[config.mk]
export PLATFORM = ihp-sg13g2
export DESIGN_NAME = dynamic_branch_predictor
export DESIGN_NICKNAME = d
export VERILOG_FILES = /design/src/rtl/cpu_types_pkg.sv /design/src/rtl/sat_counter.sv /design/src/rtl/dynamic_branch_predictor.sv
export SDC_FILE = /design/constraint.sdc
export NUM_CORES = 2
export LEC_CHECK = 0
export ABC_AREA = 1
export BUFFER_PORTS_ARGS = -buffer_cell sg13g2_buf_2
export CORE_MARGIN = 20
export CORE_UTILIZATION = 55
export DETAILED_ROUTE_END_ITERATION = 7
export PLACE_DENSITY = 0.74
export RECOVER_POWER = 25
export SLEW_MARGIN = 20
export SYNTH_ARGS = -nofsm -noshare
export SYNTH_HDL_FRONTEND = slang
export SYNTH_SLANG_ARGS = --single-unit
[constraint.sdc]
create_clock -name CLK -period 3.3 [get_ports CLK]
set_clock_uncertainty 0.15 [all_clocks]
set_input_delay 0.33 -clock CLK [delete_from_list [all_inputs] [get_ports CLK]]
set_output_delay 0.33 -clock CLK [all_outputs]
set_load 0.02 [all_outputs]
[src/rtl/cpu_types_pkg.sv]
// cpu_types_pkg: shared CPU datapath types and branch predictor constants.
package cpu_types_pkg;
    typedef logic [31:0] word_t;
    localparam word_t PC_STEP = 32'd4;
    // weakly-taken counter start value for a CTR_BITS-wide counter
    function automatic logic [3:0] BP_CTR_INIT(input int bits);
        return 4'(1 << (bits - 1));
    endfunction
endpackage

[src/rtl/sat_counter.sv]
// sat_counter: next value of a W-bit up/down counter that saturates at both ends.
module sat_counter #(
    parameter int W = 2
) (
    input  logic [W-1:0] ctr,
    input  logic         up,
    output logic [W-1:0] nxt
);
    assign nxt = up ? (&ctr ? ctr : ctr + 1'b1) : (|ctr ? ctr - 1'b1 : ctr);
endmodule

[src/rtl/dynamic_branch_predictor.sv]
// dynamic_branch_predictor: direct-mapped BTB with saturating direction counters,
// zero-latency lookup at fetch, update and mispredict detection at resolve.
module dynamic_branch_predictor
    import cpu_types_pkg::*;
#(
    parameter int ENTRIES  = 16,
    parameter int CTR_BITS = 2,
    parameter int BYPASS   = 0,
    parameter int STAT_W   = 32
) (
    input  logic              CLK,
    input  logic              RST,
    input  logic              stall,
    input  logic              inv_all,
    input  word_t             if_pc,
    output logic              pred_taken,
    output word_t             pred_target,
    input  logic              upd_valid,
    input  word_t             upd_pc,
    input  logic              upd_taken,
    input  word_t             upd_target,
    input  logic              upd_pred_taken,
    input  word_t             upd_pred_target,
    output logic              mispredict,
    output word_t             correct_pc,
    output logic [STAT_W-1:0] stat_branches,
    output logic [STAT_W-1:0] stat_mispred
);
    localparam int IDX_W = $clog2(ENTRIES);
    localparam int TAG_W = 32 - IDX_W - 2;
    typedef struct packed {
        logic                valid;
        logic [TAG_W-1:0]    tag;
        word_t               target;
        logic [CTR_BITS-1:0] ctr;
    } entry_t;
    entry_t              tbl [ENTRIES];
    entry_t              upd_old, upd_new, look;
    logic [IDX_W-1:0]    upd_idx, if_idx;
    logic [TAG_W-1:0]    upd_tag, if_tag;
    logic [CTR_BITS-1:0] ctr_nxt;
    logic                upd_hit, do_write, do_count;
    logic                unused_lsb;
    assign unused_lsb = ^{if_pc[1:0], upd_pc[1:0]};
    assign upd_idx = upd_pc[IDX_W+1:2];
    assign upd_tag = upd_pc[31:IDX_W+2];
    assign if_idx  = if_pc[IDX_W+1:2];
    assign if_tag  = if_pc[31:IDX_W+2];
    assign upd_old = tbl[upd_idx];
    assign upd_hit = upd_old.valid && upd_old.tag == upd_tag;
    sat_counter #(.W(CTR_BITS)) u_ctr (.ctr(upd_old.ctr), .up(upd_taken), .nxt(ctr_nxt));
    // a miss only allocates on taken; a hit keeps its old target when not taken
    assign upd_new = upd_hit
        ? entry_t'{valid: 1'b1, tag: upd_tag, target: upd_taken ? upd_target : upd_old.target, ctr: ctr_nxt}
        : entry_t'{valid: 1'b1, tag: upd_tag, target: upd_target, ctr: CTR_BITS'(BP_CTR_INIT(CTR_BITS))};
    assign do_write = !RST && upd_valid && !stall && !inv_all && (upd_hit || upd_taken);
    assign do_count = upd_valid && !stall;
    assign look = (BYPASS != 0 && do_write && upd_idx == if_idx) ? upd_new : tbl[if_idx];
    // RST masks the lookup so outputs reflect the cleared table during reset
    assign pred_taken  = !RST && look.valid && look.tag == if_tag && look.ctr[CTR_BITS-1];
    assign pred_target = pred_taken ? look.target : if_pc + PC_STEP;
    assign mispredict  = upd_valid && (upd_pred_taken != upd_taken ||
                                       (upd_taken && upd_pred_target != upd_target));
    assign correct_pc  = upd_taken ? upd_target : upd_pc + PC_STEP;
    always_ff @(posedge CLK) begin
        if (RST) begin
            for (int i = 0; i < ENTRIES; i++) tbl[i] <= '0;
            stat_branches <= '0;
            stat_mispred  <= '0;
        end else begin
            if (inv_all) begin
                for (int i = 0; i < ENTRIES; i++) tbl[i].valid <= 1'b0;
            end else if (do_write) begin
                tbl[upd_idx] <= upd_new;
            end
            if (do_count && !(&stat_branches)) stat_branches <= stat_branches + 1'b1;
            if (do_count && mispredict && !(&stat_mispred)) stat_mispred <= stat_mispred + 1'b1;
        end
    end
endmodule
==> results.yml <==
drt:
  via_per_inst: 6.93
  avgRoutedWirePerCell_um: 38.1
  drt-total-wl_um: 376000
  dr_total_vias: 68300
  antenna_left: 0
  remaining_drc_errors: 0
  drt_iter0_drc: 7562
  drt_pass1_iterations: 7
setup_path:
  critPathRequiredTime_ns: 2.82
  cpPeakStageDelay_ns: 0.20
  critical_path_class: "in2out"
  start_kind: "input pin"
  path_max_fanout: 2
  cpMaxStageDelayCell: "buf_2"
  critPathCaptureType: "output pin"
  crit_arrival_ns: 3.02
  crit_top_cell: "nor2_2"
  path_cells: "buf_8 > nand2_2 > nor2_2 > buf_8 > nand4_1 > buf_1 > nor2_2 > nand4_1 > nor2_2 > nand2_2 > nor2_2 > nand3_1 > nor3_2 > buf_2 > nand4_1 > buf_4 > nor3_2 > nand2_2 > nor2_2 > buf_8 > xnor2_1 > nand2_1 > o21ai_1 > buf_2"
synth:
  synth.avg_cell_area_um2: 14.3
  syn_area_mm2: 0.110
  yosysUniqueCellTypes: 38
  synth-seq-cells: 1040
  synthCells: 7650
  ys.warnings.count: 1
  yosysSeqAreaShare_pct: 46.5
floorplanning:
  fp-row-count: 117
  core_mm2: 0.197
  dieArea_mm2: 0.237
  initial_core_util_pct: 55.6
  io_pins: 265
  die_x_um: 486
  nWellTaps: 0
  die_y_um: 486
sta:
  fin_crit_sh_pct: 106
  max-slew-margin-rel_pct: 78.1
  worstMarginPinSlew_ns: 0.550
  setup_ws_ns: -0.204
  hold_violations: 0
  post-route-min-period_ns: 3.50
  fanout_violations: 1
  maxSlewViolCount: 0
  clock.fmax_mhz: 285
  rsz0062_at_grt: "yes"
  finalSetupViolations: 8
finish:
  fillers: 9374
  fin_area_mm2: 0.138
  stdcell_count: 9858
  antennaDiodeCount: 0
  area_growth_pct: 25.9
  nNetsFinal: 9993
  seq_area_mm2: 0.0509
  multi_input_area_mm2: 0.0490
  drive_gt1_share_pct: 11.6
global_route:
  overflow: 0
  grt_pass1_wl_um: 530000
  grt_max_degree: 17
  grt_use_total_pct: 19.8
  antenna_found_initial: 1
  grt_pass1_vias: 62900
power_and_ir_drop:
  pwr_density_cell_mw_per_mm2: 227
  peakVddDrop_mv: 7.71
  p_leak_nw: 4620
status:
  status: "finished, violations left"
  violations: "fanout limit, setup timing"
clock_tree:
  numCtsBuffers: 179
  cts.clk_slew.worst_paths_ns: 0.03
  cts_tree: "done"
  clock_latency_ns: 0.43
  clk_path_buf_depth: 4
  clockRootBuffer: "buf_16"
  cts.sinks: 1040
  cts-htree-levels: 5
place:
  place_inst: 9588
  dpl.hpwl_um: 292000
  port_buffers: 264
  place_area_mm2: 0.128
  place_congestion: 0.629
min_path:
  hold_path_class: "in2reg"
job:
  maxCapViolations: 0
[path summary, 6_finish.rpt]
kind	endpoint	start	cells past startpoint	slack [ns]
hold / removal	tbl[15][50]$_SDFFCE_PN0P_	upd_pc[22]	3	0.09
setup / recovery	correct_pc[31]	upd_pc[2]	24	-0.20
hold reg to reg	tbl[0][0]$_SDFFCE_PN0P_	tbl[0][0]$_SDFFCE_PN0P_	2	0.15
setup reg to reg	stat_mispred[12]$_SDFFE_PP0P_	stat_mispred[0]$_SDFFE_PP0P_	16	0.27
[synthesized netlist by cell type]
cell / number / share of area [%]
nor4_1: 51 / 0.51
a21o_1: 16 / 0.19
nand2b_1: 13 / 0.11
buf_8: 84 / 1.8
inv_1: 200 / 0.99
and3_1: 18 / 0.21
tiehi: 1 / 0.0066
mux2_1: 1 / 0.017
or2_1: 7 / 0.058
nand3b_1: 11 / 0.13
xor2_1: 16 / 0.21
buf_2: 212 / 1.8
buf_1: 432 / 2.9
nor2b_1: 76 / 0.63
buf_4: 67 / 0.89
nor2_2: 10 / 0.099
nand2_1: 2420 / 16
nor3_2: 7 / 0.10
buf_16: 18 / 0.75
dlygate4sd2_1: 1 / 0.013
and2_1: 19 / 0.16
and4_1: 2 / 0.026
nor4_2: 1 / 0.020
a22oi_1: 844 / 8.4
or4_1: 4 / 0.053
nor2b_2: 2 / 0.023
nand4_1: 72 / 0.72
a21oi_1: 383 / 3.2
nand2b_2: 1 / 0.013
nand3_1: 1147 / 9.5
nor2_1: 166 / 1.1
xnor2_1: 35 / 0.46
a221oi_1: 56 / 0.74
o21ai_1: 141 / 1.2
nand2_2: 10 / 0.099
inv_2: 3 / 0.020
dfrbpq_1: 1040 / 46
nor3_1: 63 / 0.52
[area by class of cell]
class                           count  area share (%)
Tie cell                         1040            5.47
Multi-Input combinational cell   5592            35.5
Inverter                          203           0.818
Sequential cell                  1040            36.9
Clock buffer                      181            5.95
Timing Repair Buffer             1802            15.4
[report_power, final]
| part | switching [mW] | total, mW | internal [mW] |
|---|---|---|---|
| clock network | 4.15 | 12.1 | 7.99 |
| registers | 0.0172 | 17.1 | 17.1 |
| logic | 1.43 | 1.99 | 0.560 |
| total | 5.60 | 31.3 | 25.7 |
[logic make-up (layout without fill, tap and decap cells)]
logic type | Yosys count | in the layout | synth area share (%)
AOI/OAI and AO/OA | 1440 | 1440 | 13.6
muxes | 1 | 1 | 0.0166
xor gates and xnor gates | 51 | 51 | 0.676
and+or+nand+nor | 4100 | 4100 | 30.1
buffers and inverters | 1017 | 2186 | 9.08
DFF | 1040 | 1040 | 46.5
other | 1 | 1040 | 0.00662
[sequential cells by signal (all words and copies together), names as in the netlist]
signal	cells
stat_branches	32
tbl	976
stat_mispred	32
[layer usage]
layer   global-route usage (%)  routed length [µm]  part of all wire, %  vias to the layer above
Metal1                       -                   -                    -                    30600
Metal2                    43.5              149000                   40                    31200
Metal3                    31.7              165000                   44                     6043
Metal4                    3.93               51600                   14                      496
Metal5                    1.53               10400                  2.8                        -
[timing repair]
item | 4_1_cts | 5_1_grt
gates resized for setup | 39 | 97
cloned | 0 | 0
pin swaps | 15 | 52
setup endpoints to repair | 59 | 1043
hold buffers | 20 | 0
setup buffers | 56 | 30
hold endpoints to repair | 43 | 0
[layout by cell type (no fill, tap or decap), types with 7 or more instances in the layout]
| cell type | count |
|---|---|
| nor3_2 | 14 |
| xnor2_1 | 35 |
| buf_8 | 268 |
| and2_1 | 17 |
| nor2_2 | 23 |
| buf_4 | 163 |
| nand3_1 | 1147 |
| nor2_1 | 153 |
| inv_2 | 10 |
| a22oi_1 | 844 |
| nand2b_1 | 12 |
| dfrbpq_1 | 1040 |
| inv_1 | 192 |
| a21oi_1 | 378 |
| nand4_1 | 72 |
| buf_1 | 912 |
| o21ai_1 | 141 |
| nor4_2 | 7 |
| and3_1 | 18 |
| a21o_1 | 15 |
| buf_16 | 225 |
| buf_2 | 395 |
| or2_1 | 7 |
| nand2_1 | 2405 |
| nand3b_1 | 11 |
| dlygate4sd3_1 | 20 |
| xor2_1 | 16 |
| tiehi | 1040 |
| nor3_1 | 56 |
| nor2b_1 | 73 |
| nor4_1 | 45 |
| a221oi_1 | 56 |
| nand2_2 | 25 |
[critical path, delay by kind of cell]
kind	cells	cell delay (ns)
and+or+nand+nor	15	1.64
AOI/OAI and AO/OA	1	0.17
xor gates and xnor gates	1	0.08
buffers and inverters	7	0.79
[through the flow]
step                      utilization, %  total power, mW  hold slack [ns]  setup slack, ns  TNS, ns
after floorplan                        -             18.2            0.118            0.548        0
after global placement              65.0             19.1            0.133           -0.523  -252.27
after detailed placement            65.0             19.1            0.137           -0.586  -419.02
after CTS                           69.7             31.0          0.00435          -0.0579   -0.210
after global routing                70.0             31.7           0.0299           -0.315    -5.02
final                               70.0             31.3           0.0852           -0.204   -0.943
No activity file was read; power rests on OpenSTA's default activity.
